## src/rtl/serial_add_ctrl.sv

```systemverilog
// Serial adder controller: adds two W-bit operands one nibble per clock
// through a single shared 4-bit adder, then presents {co,sum} with a done pulse.
module serial_add_ctrl #(
  parameter int NIBBLES = 4
) (
  input  logic                 clk,
  input  logic                 rst,
  input  logic                 start,
  input  logic [4*NIBBLES-1:0] a,
  input  logic [4*NIBBLES-1:0] b,
  output logic                 busy,
  output logic                 done,
  output logic [4*NIBBLES-1:0] sum,
  output logic                 co
);

  localparam int W  = 4 * NIBBLES;
  localparam int KW = $clog2(NIBBLES);
  localparam logic [KW-1:0] K_LAST = KW'(NIBBLES - 1);

  typedef enum logic [1:0] {IDLE, RUN, DONE} state_t;

  state_t        state;
  logic [KW-1:0] k;
  logic          carry;
  logic [W-1:0]  op_a;
  logic [W-1:0]  op_b;
  logic [W-1:0]  work;
  logic [W-1:0]  work_next;
  logic [3:0]    nib_a;
  logic [3:0]    nib_b;
  logic [4:0]    nib_sum;

  // The one nibble adder; the working register with nibble k replaced feeds
  // both the RUN update and the final sum capture.
  always_comb begin
    // NOTE: every combinational output gets a default before any partial
    // overwrite, so no path leaves it unassigned and no latch is inferred.
    work_next = work;
    nib_a     = op_a[{k, 2'b00} +: 4];
    nib_b     = op_b[{k, 2'b00} +: 4];
    nib_sum   = {1'b0, nib_a} + {1'b0, nib_b} + {4'b0000, carry};
    work_next[{k, 2'b00} +: 4] = nib_sum[3:0];
  end

  // NOTE: state is updated with non-blocking assignments so every register
  // samples pre-edge values, independent of statement order.
  always_ff @(posedge clk) begin
    if (rst) begin
      state <= IDLE;
      k     <= '0;
      carry <= 1'b0;
      op_a  <= '0;
      op_b  <= '0;
      work  <= '0;
      sum   <= '0;
      co    <= 1'b0;
      busy  <= 1'b0;
      done  <= 1'b0;
    end else begin
      case (state)
        IDLE: begin
          if (start) begin
            op_a  <= a;
            op_b  <= b;
            k     <= '0;
            carry <= 1'b0;
            busy  <= 1'b1;
            state <= RUN;
          end
        end
        RUN: begin
          work  <= work_next;
          carry <= nib_sum[4];
          k     <= k + KW'(1);
          if (k == K_LAST) begin
            sum   <= work_next;
            co    <= nib_sum[4];
            busy  <= 1'b0;
            done  <= 1'b1;
            state <= DONE;
          end
        end
        DONE: begin
          done <= 1'b0;
          // Back-to-back: a start seen during the done cycle skips IDLE.
          if (start) begin
            op_a  <= a;
            op_b  <= b;
            k     <= '0;
            carry <= 1'b0;
            busy  <= 1'b1;
            state <= RUN;
          end else begin
            state <= IDLE;
          end
        end
        default: begin
          busy  <= 1'b0;
          done  <= 1'b0;
          state <= IDLE;
        end
      endcase
    end
  end

endmodule
```

## config.mk

```make
export PLATFORM = asap7
export DESIGN_NAME = serial_add_ctrl
export DESIGN_NICKNAME = d
export VERILOG_FILES = /design/src/rtl/serial_add_ctrl.sv
export SDC_FILE = /design/constraint.sdc
export NUM_CORES = 1
export LEC_CHECK = 0
export BUFFER_PORTS_ARGS = -buffer_cell BUFx3_ASAP7_75t_R
export CAP_MARGIN = 30
export CORE_ASPECT_RATIO = 1.2
export CORE_MARGIN = 2
export CORE_UTILIZATION = 46
export CORNER = BC
export CTS_CLUSTER_DIAMETER = 30
export DETAILED_ROUTE_END_ITERATION = 16
export HOLD_SLACK_MARGIN = 2.0
export PLACE_DENSITY = 0.78
export SYNTH_ARGS = -nofsm -noshare
export SYNTH_HDL_FRONTEND = slang
export SYNTH_SLANG_ARGS = --single-unit
```

## constraint.sdc

```tcl
# times in ps, capacitances in fF
create_clock -name clk -period 550 [get_ports clk]
set_input_delay 55 -clock clk [delete_from_list [all_inputs] [get_ports clk]]
set_output_delay 55 -clock clk [all_outputs]
set_load 2 [all_outputs]
```

# [Word-level counts from Yosys, hierarchy flattened]
# Index checks and enable logic that the tools add are counted.
[classes] n_addsub=4 eq_ne=6 shift=4 mux=14 bitwise_logic=1 n_reduce_logical=9
[ops] cell="$shiftx 16x5->4" count=2
[ops] cell="$bwmux 16" count=1
[ops] cell="$shift 4x6->16 const A" count=1
[ops] cell="$shiftx 4x6->16" count=1
[ops] cell="$reduce_and 2->1" count=6
[ops] cell="$mux 2" count=3
[ops] cell="$neg 4->6" count=1
[ops] cell="$pmux 1 s2" count=3
[ops] cell="$pmux 2 s3" count=1
[ops] cell="$add 4x4->5" count=1
[ops] cell="$add 5x1->5" count=1
[ops] cell="$mux 1" count=5
[ops] cell="$eq 2x2->1 const B" count=2
[ops] cell="$ne 2x2->1 const B" count=2
[ops] cell="$pmux 2 s2" count=1
[ops] cell="$add 2x1->2 const B" count=1
[ops] cell="$eq 2x1->1 const B" count=1
[ops] cell="$logic_not 2->1" count=1
[ops] cell="$ne 2x1->1 const B" count=1
[ops] cell="$reduce_bool 2->1" count=1
[ops] cell="$reduce_or 2->1" count=1
[ops] cell="$not 1->1" count=1
[totals] register_bits=72 in_bits=35 out_inout_bits=19 elab_cells=48

# [Depth between registers and ports, before layout]
# Gate-level depths: netlist of run 1.
[logic_depth] ltp_word=5 mapped_depth=12 mapped_depth_nobuf=9

# [Worst setup path before layout of run 1]
# No wires, ideal clock.
[synth_path] kind="reg2reg" from="reg k[0]" to="reg co" setup_ps=12.4 t_arrival_ps=263.5 t_required_ps=537.6 slack_ps=274.1 path_stages_with_launch=13 n_path_buf=3 period_less_slack_ps=275.9 cell_sequence="DFFHQNx1 > BUFx6f > BUFx6f > BUFx2 > NAND2x1 > OA211x2 > AO21x1 > FAx1 > INVx1 > FAx1 > MAJx2 > MAJx2 > AOI211x1"
[synth_via] elab_chain_cells=3 word_cells_on_any_way=6 classes_between="add/sub: 2; eq/ne: 1; shift: 2; reduce/logical: 1"
[synth_lines] element="start: declaration" line_no="24" text="logic [KW-1:0] k;"
[synth_lines] element="start signal: assignment" line_no="75" text="k <= k + KW'(1);"
[synth_lines] element="$shiftx 16x5->4, on equally long branches" line_no="40, 41"
[synth_lines] element="$add 4x4->5" line_no="42" text="nib_sum = {1'b0, nib_a} + {1'b0, nib_b} + {4'b0000, carry};"
[synth_lines] element="$add 5x1->5" line_no="42"
[synth_lines] element="end signal: assignment" line_no="78" text="co <= nib_sum[4];"
[synth_lines] element="end: declaration" line_no="14" text="output logic co"
# Several ways; a longest one is shown, not always the timed one.
# A chain may end at the register's enable or synchronous reset.

# [Worst setup path after layout of run 1]
# Same ends and word-level chain as after synthesis.

==> results.tsv, run 1 <==
stage	metric	value	unit
layout	final-stage net count	423	
route	Routed WL	838	um
timing	Worst Hold Margin	24.0	ps
cts	H-tree depth	3	
cts	Num CTS Buffers	9	
setup_path	Critical Path RT	585	ps
cts	Post-CTS Setup Inserts	0	
setup_path	CP max FO	35	
setup_path	Register-to-Register Setup Slack	213	ps
timing	TNS Setup	0	ps
timing	Layout Skew	4.10	ps
timing	max-slew violations	0	
pwr	clock share of power	40.9	%
outcome	status	completed	
timing	final number of setup-violating endpoints	0	
timing	Fmax	2.97	GHz
cts	CTS Buffer Depth	2	
synthesis	library cells used by synthesis	33	
route	antenna-violating nets left	0	
route	drt pass-1 iters	4	
setup_path	CP Class	flop to flop	
timing	actual slew at the worst max-slew pin	192	ps
pwr	switching share of power	24.9	%
cts	clk root buf	BUFx4	
timing	minimum clock period	337	ps
global_routing	GR Util All Layers	5.17	%
pwr	internal power	373	uW
cts	clk sink count	68	
cts	Reg clk slew, reported paths	21	ps
route	DR WL/cell	1.78	um
synthesis	Avg Synthesized Cell Area	0.137	sq um
cts	post-cts resize count	0	
global_routing	first-pass GRT wire length	1380	um
layout	commonest non-fill, non-tap cell in the layout	DFFHQNx1	
synthesis	largest cells by area after synthesis	DFFHQNx1 (42%), OA211x2 (14%), NAND2x1 (11%), INVx1 (3.1%), AO211x2 (3.0%)	
layout	ant diodes	0	
pwr	pwr dens	9040	nW/um^2
synthesis	Synth Instances	345	
placement	post-DP HPWL	622	um
die	chip height	15.1	um
synthesis	Synth Warn #	1	
synthesis	post-synth top area share	41.9	%
job	max cap viols	0	
placement	port bufs	53	
route	DR vias	3036	
synthesis	sequential area share after synthesis	41.9	%
layout	filler cell count	504	
pwr	Leakage	35.9	nW
pwr	worst vdd ir	0.00254	V
die	DIE AREA	200	sq um
die	initial core utilization	47.7	%
layout	synthesis-to-finish area growth	16.3	%
pwr	P_sw	124	uW
synthesis	Mapped Area	47.3	sq um
timing	Final Cycle Share	61.3	%
route	drt drc	0	
die	I/O pin total	54	
die	Core ar.	99.1	sq um
route	DR iter-0 viols	123	
layout	share of layout cells above drive strength 1	44.0	%
global_routing	pin count of the biggest net entering global routing	58	
synthesis	Yosys top cell by area	DFFHQNx1	
global_routing	vias in the first global route	2899	
timing	Max transition margin	39.9	%
pwr	sequential power share	42.1	%
setup_path	Crit. End Element	flop	
cts	clock latency on the worst-skew pair	48	ps
cts	hold_buf cts	0	
synthesis	ys flop type	DFFHQNx1	
global_routing	grt ovf	0	
die	die span in x	13.3	um
cts	TritonCTS clock tree	done	
layout	commonest cells after routing, fill and taps aside	DFFHQNx1 (68), OA211x2 (58), NAND2x1 (57)	
hold_path	Hold Path Class	input pin to flop	
pwr	Comb power frac	17.0	%
synthesis	ys async rst share	0	%
setup_path	nature of the critical path startpoint	flop	
timing	Final Hold Fails	0	
timing	unrepaired setup endpoints after global routing	no	
placement	Final GP Congestion	0.551	
synthesis	syn_nets	382	
route	Via density	6.45	
die	# rows	40	
synthesis	Yosys reg bits	68	
setup_path	Worst EP arrival	372	ps
## Yosys cell counts (2+ instances only)
library cell,count
AND2x2,11
AND3x1,5
AO211x2,6
AO21x1,8
AOI211x1,6
AOI21x1,5
BUFx2,19
BUFx6f,4
DFFHQNx1,68
FAx1,2
INVx1,34
MAJx2,2
NAND2x1,57
NOR2x1,9
OA211x2,58
OA21x2,6
OAI21x1,7
OR2x2,11
OR3x1,10
OR4x1,3
XNOR2x2,2
## power groups by stage
stage               registers (mW)  logic (mW)  clock network (mW)
finish                       0.209      0.0843               0.203
floorplan                    0.213      0.0761                   0
global route                 0.210      0.0882               0.210
detailed placement           0.216      0.0840                   0
global placement             0.216      0.0827                   0
CTS                          0.210      0.0843               0.203
## cells by family after synthesis
group | count (synthesis) | share of synthesized area [%]
adder cells (fa/ha/maj) | 4 | 1.42
buffers and inverters | 61 | 8.38
AO/OA/AOI/OAI | 101 | 27.0
XOR/XNOR | 2 | 0.678
AND/OR/NAND/NOR | 109 | 20.6
flip-flops | 68 | 41.9
## flip-flops by register name, summed over array words and instances, names as in the netlist
| signal | cells |
|---|---|
| busy | 1 |
| carry | 1 |
| co | 1 |
| done | 1 |
| k | 2 |
| op_a | 16 |
| op_b | 16 |
| state | 2 |
| sum | 16 |
| work | 12 |
## area by class of cell
class | instances | area [sq um] | share of cell area, %
Multi-Input combinational cell | 216 | 23.5 | 42.7
Sequential cell | 68 | 19.8 | 36.1
Timing Repair Buffer | 55 | 4.99 | 9.07
Clock buffer | 15 | 2.61 | 4.75
Tap cell | 80 | 2.33 | 4.24
Inverter | 36 | 1.62 | 2.94
Clock inverter | 1 | 0.117 | 0.212
## final timing paths
check	from	to	depth (start not counted)
worst max-delay path	k[0]	co	9
worst min-delay path	b[0]	op_b[0]	2
worst max register to register	k[0]	co	9
worst min register to register	sum[12]	sum[12]	1
## critical path, cell delays in order, from the launching register on
cell	delay [ps]
DFFHQNx1	117
INVx2	46
OAI21x1	16
AO21x1	20
FAx1	25
INVx1	16
FAx1	21
MAJx2	27
MAJx2	20
AOI211x1	11
## stage by stage
step | area [sq um] | util (%) | setup slack (ps) | power (mW) | cells
detailed placement | 52.3 | 52.7 | 214 | 0.300 | 455
floorplan | 47.3 | - | 274 | 0.289 | 345
global placement | 52.0 | 52.5 | 218 | 0.299 | 454
CTS | 55.0 | 55.5 | 213 | 0.497 | 471
global route | 55.0 | 55.5 | 197 | 0.508 | 471
finish | 55.0 | 55.5 | 213 | 0.497 | 471
## routing by layer
| layer | up-vias | routed length [um] | track usage, % |
|---|---|---|---|
| M7 | - | 0 | 0 |
| M6 | 0 | 0 | 0 |
| M5 | 0 | 35 | 2.01 |
| M4 | 28 | 70 | 2.56 |
| M3 | 126 | 382 | 9.60 |
| M2 | 1623 | 349 | 11.2 |
| M1 | 1259 | - | - |
Power figures use the tool's default switching activity.
==> run 2, diff against run 1 <==
clock period = 350 ps   (was 550 ps; I/O delays follow)
==> run 2 against run 1 <==
  * Final cell count increased by 0.64%
  * Clock skew decreased by 1.2 ps
  * Highest routed layer unchanged
  * Largest power group unchanged
  * Register-to-register slack got worse by 120 ps
==> results.tsv, run 2 (same netlist as run 1, synthesis figures left out) <==
stage	metric	value	unit
outcome	status	completed	
timing	max-slew violations	0	
pwr	worst vdd ir	0.00349	V
die	die span in x	13.3	um
route	antenna-violating nets left	0	
layout	filler cell count	526	
cts	Reg clk slew, reported paths	19	ps
die	DIE AREA	200	sq um
route	drt pass-1 iters	4	
pwr	Leakage	35.4	nW
hold_path	Hold Path Class	input pin to flop	
timing	Fmax	3.85	GHz
global_routing	pin count of the biggest net entering global routing	55	
layout	Regs by FF count	op_a (16), op_b (16), sum (16)	
cts	clock latency on the worst-skew pair	47	ps
setup_path	Top delay family on crit path	adder cells	
placement	Final GP Congestion	0.553	
timing	unrepaired setup endpoints after global routing	no	
timing	Layout Skew	2.92	ps
setup_path	CP max FO	11	
timing	actual slew at the worst max-slew pin	134	ps
timing	Final Cycle Share	74.2	%
cts	clk root buf	BUFx4	
cts	H-tree depth	3	
placement	post-DP HPWL	632	um
global_routing	vias in the first global route	2892	
cts	CTS Buffer Depth	2	
timing	Final Hold Fails	0	
timing	Max transition margin	58.0	%
placement	port bufs	53	
setup_path	CP Class	flop to flop	
setup_path	slowest CP cell	DFFHQNx1	
layout	synthesis-to-finish area growth	15.4	%
cts	TritonCTS clock tree	done	
timing	final number of setup-violating endpoints	0	
job	max cap viols	0	
route	Via density	6.41	
setup_path	Crit. End Element	flop	
route	drt drc	0	
cts	Post-CTS Setup Inserts	0	
timing	setup ws final	90.5	ps
route	DR iter-0 viols	173	
layout	share of layout cells above drive strength 1	44.4	%
route	DR vias	3040	
pwr	pwr dens	13200	nW/um^2
die	chip height	15.1	um
die	initial core utilization	47.7	%
layout	ant diodes	0	
cts	clk sink count	68	
route	DR WL/cell	1.78	um
layout	commonest non-fill, non-tap cell in the layout	DFFHQNx1	
setup_path	Worst EP arrival	293	ps
die	I/O pin total	54	
die	# rows	40	
setup_path	Critical path buffers and inverters	2	
setup_path	critical path's largest stage delay	64	ps
timing	minimum clock period	260	ps
setup_path	Critical Path RT	384	ps
layout	final-stage net count	426	
setup_path	cell breakdown of the critical path	INVx2 > OAI21x1 > AO21x1 > FAx1 > INVx1 > FAx1 > MAJx2 > MAJx2 > AOI211x1	
cts	Num CTS Buffers	9	
setup_path	nature of the critical path startpoint	flop	
cts	post-cts resize count	0	
layout	commonest cells after routing, fill and taps aside	DFFHQNx1 (68), OA211x2 (58), BUFx3 (58)	
route	Routed WL	842	um
global_routing	GR Util All Layers	5.15	%
die	Core ar.	99.1	sq um
placement	DP Worst Slack	90.3	ps
global_routing	grt ovf	0	
global_routing	first-pass GRT wire length	1380	um
cts	hold_buf cts	0	
timing	TNS Setup	0	ps
run 2: changes by cell type in the layout (fill, tap and decap cells not counted):
cell / before / now
INVx3: 1 / 3
BUFx3: 54 / 58
BUFx12: 3 / 2
BUFx12f: 1 / 0
BUFx24: 2 / 1
run 2: report_power, final:
group          total (mW)  switching (mW)  leakage, nW  internal, mW
Combinational       0.134          0.0670         22.5        0.0674
Clock               0.262           0.113         1.88         0.150
Sequential          0.326          0.0125         11.1         0.313
run 2: worst reg2reg max path, stage delays in order (launching register included):
cell and delay (ps):
DFFHQNx1 64, INVx2 31, OAI21x1 14, AO21x1 20, FAx1 25, INVx1 16, FAx1 21, MAJx2 27
MAJx2 21, AOI211x1 10
run 2: layer usage:
layer	global-route usage, %	vias to the layer above	part of all wire [%]	wire (um)
M7	0	-	0	0
M5	1.81	0	3.8	32
M3	9.49	129	46	384
M6	0	0	0	0
M1	-	1265	-	-
M4	2.73	31	8.3	70
M2	11.3	1615	42	354
run 2: layout make-up:
class / count / area, sq um / share of cell area (%)
Clock buffer: 13 / 1.94 / 3.55
Clock inverter: 3 / 0.262 / 0.481
Inverter: 36 / 1.62 / 2.97
Multi-Input combinational cell: 216 / 23.5 / 43.1
Sequential cell: 68 / 19.8 / 36.3
Tap cell: 80 / 2.33 / 4.28
Timing Repair Buffer: 58 / 5.07 / 9.30
run 2: final timing paths:
check              start      end  slack, ps  cells after the start
setup / recovery    k[0]       co         90                      9
hold / removal      b[0]  op_b[0]          6                      2
hold reg to reg   sum[2]   sum[2]         36                      1
setup reg to reg    k[0]       co         90                      9
run 2: through the flow:
stage | power (mW) | util (%) | cell area (sq um) | instances | hold WS, ps
after floorplan | 0.454 | - | 47.3 | 345 | 35.1
after global placement | 0.469 | 52.8 | 52.4 | 458 | 35.9
after detailed placement | 0.470 | 52.8 | 52.4 | 458 | 36.3
after CTS | 0.725 | 55.0 | 54.6 | 474 | 4.96
after global routing | 0.740 | 55.0 | 54.6 | 474 | 2.85
final | 0.723 | 55.0 | 54.6 | 474 | 5.80
==> run 3, diff against run 2 <==
clock period = 255 ps   (was 350 ps; I/O delays follow)
==> run 3 against run 2 <==
  * Clock skew increased by 0.39 ps
  * Critical path depth unchanged
  * Cell area increased by 4.0%
  * Largest power group unchanged
  * Clock-buffer cell count decreased by 2
  * Largest cell class unchanged
  * Worst hold slack improved by 1.9 ps
  * Maximum frequency increased by 6.9%
  * Combinational power increased by 49%
  * Final cell count increased by 6.8%
  * Sequential share of layout area decreased by 1.4 points
  * First-iteration DRC count decreased by 51%
==> results.tsv, run 3 (same netlist as run 1, synthesis figures left out) <==
stage	metric	value	unit
route	drt drc	0	
pwr	Comb power frac	21.1	%
route	Via density	6.38	
setup_path	CP max FO	6	
layout	synthesis-to-finish area growth	20.0	%
setup_path	nature of the critical path startpoint	flop	
timing	Fmax	4.12	GHz
layout	post-route cell area	56.7	sq um
layout	commonest non-fill, non-tap cell in the layout	DFFHQNx1	
pwr	worst vdd ir	0.00427	V
pwr	Leakage	37.0	nW
die	chip height	15.1	um
route	DR WL/cell	1.75	um
global_routing	vias in the first global route	3059	
pwr	internal power	680	uW
placement	total placed cells including tap cells	465	
pwr	P_sw	268	uW
timing	minimum clock period	243	ps
placement	post-DP HPWL	668	um
cts	Reg clk slew, reported paths	17	ps
cts	Post-CTS Setup Inserts	0	
timing	Final Cycle Share	95.2	%
route	DR vias	3227	
route	drt pass-1 iters	2	
pwr	pwr dens	16700	nW/um^2
layout	share of layout cells above drive strength 1	48.8	%
job	max cap viols	0	
timing	max-slew violations	0	
cts	CTS Buffer Depth	2	
die	I/O pin total	54	
cts	hold_buf cts	25	
timing	Max transition margin	68.5	%
global_routing	pin count of the biggest net entering global routing	47	
pwr	Tot Pwr	949	uW
placement	DP Worst Slack	9.24	ps
pwr	clock share of power	31.8	%
layout	final-stage net count	458	
placement	port bufs	53	
timing	actual slew at the worst max-slew pin	101	ps
setup_path	Crit. End Element	flop	
global_routing	grt ovf	0	
route	antenna-violating nets left	0	
global_routing	GR Util All Layers	5.44	%
timing	setup ws final	12.2	ps
die	DIE AREA	200	sq um
placement	Final GP Congestion	0.545	
placement	Cell Area, Placed	53.1	sq um
setup_path	Worst EP arrival	282	ps
die	die span in x	13.3	um
setup_path	Critical Path RT	294	ps
die	# rows	40	
cts	clk sink count	68	
cts	post-cts resize count	0	
layout	commonest cells after routing, fill and taps aside	DFFHQNx1 (68), BUFx3 (63), OA211x2 (58)	
timing	Layout Skew	3.31	ps
timing	Final Hold Fails	0	
cts	TritonCTS clock tree	done	
layout	ant diodes	0	
hold_path	Hold Path Class	input pin to flop	
timing	TNS Setup	0	ps
die	initial core utilization	47.7	%
timing	unrepaired setup endpoints after global routing	no	
route	DR iter-0 viols	84	
timing	final number of setup-violating endpoints	0	
layout	Finished Layout Cells	506	
layout	fin util	57.2	%
die	Core ar.	99.1	sq um
pwr	switching share of power	28.3	%
cts	Num CTS Buffers	9	
route	Routed WL	884	um
outcome	status	completed	
layout	Regs by FF count	op_a (16), op_b (16), sum (16)	
pwr	sequential power share	47.1	%
cts	clock latency on the worst-skew pair	47	ps
setup_path	CP Class	flop to flop	
timing	Worst Hold Margin	7.72	ps
cts	H-tree depth	3	
cts	clk root buf	BUFx4	
global_routing	first-pass GRT wire length	1450	um
-- run 3: cell count changes in the layout (fill, tap and decap cells not counted), sizes merged --
cell  before  now
BUF       71  101
INV       39   41
-- run 3: worst paths after layout --
path	cells after the start	slack, ps	end	startpoint
max	9	12	work[1]	k[0]
min	3	8	op_a[10]	a[10]
max reg2reg	9	12	work[1]	k[0]
min reg2reg	1	36	sum[2]	sum[2]
-- run 3: power by group through the flow --
stage,sequential (mW),clock (mW),combinational (mW)
floorplan,0.459,0,0.168
global placement,0.461,0,0.187
detailed placement,0.461,0,0.190
CTS,0.447,0.303,0.199
global route,0.447,0.315,0.209
finish,0.446,0.302,0.200
-- run 3: cell type report --
cell class                      count  area [sq um]
Tap cell                           80          2.33
Inverter                           36          1.62
Sequential cell                    68          19.8
Multi-Input combinational cell    216          23.6
Clock inverter                      5         0.394
Timing Repair Buffer               90          7.63
Clock buffer                       11          1.39
Fill cell                         531          42.4
-- run 3: layer usage --
| layer | routed length (um) | vias up | global-route usage, % | part of all wire (%) |
|---|---|---|---|---|
| M5 | 30 | 0 | 1.97 | 3.4 |
| M4 | 67 | 29 | 2.25 | 7.6 |
| M7 | 0 | - | 0 | 0 |
| M1 | - | 1329 | - | - |
| M2 | 349 | 1747 | 11.3 | 39 |
| M6 | 0 | 0 | 0 | 0 |
| M3 | 436 | 122 | 11.0 | 49 |
-- run 3: critical path, stage by stage, from the launching register on --
cell	delay [ps]
DFFHQNx1	43
BUFx3	20
NAND2x2	6
OA211x2	25
AO21x1	20
FAx1	20
INVx1	14
FAx1	47
INVx1	17
OA211x2	22
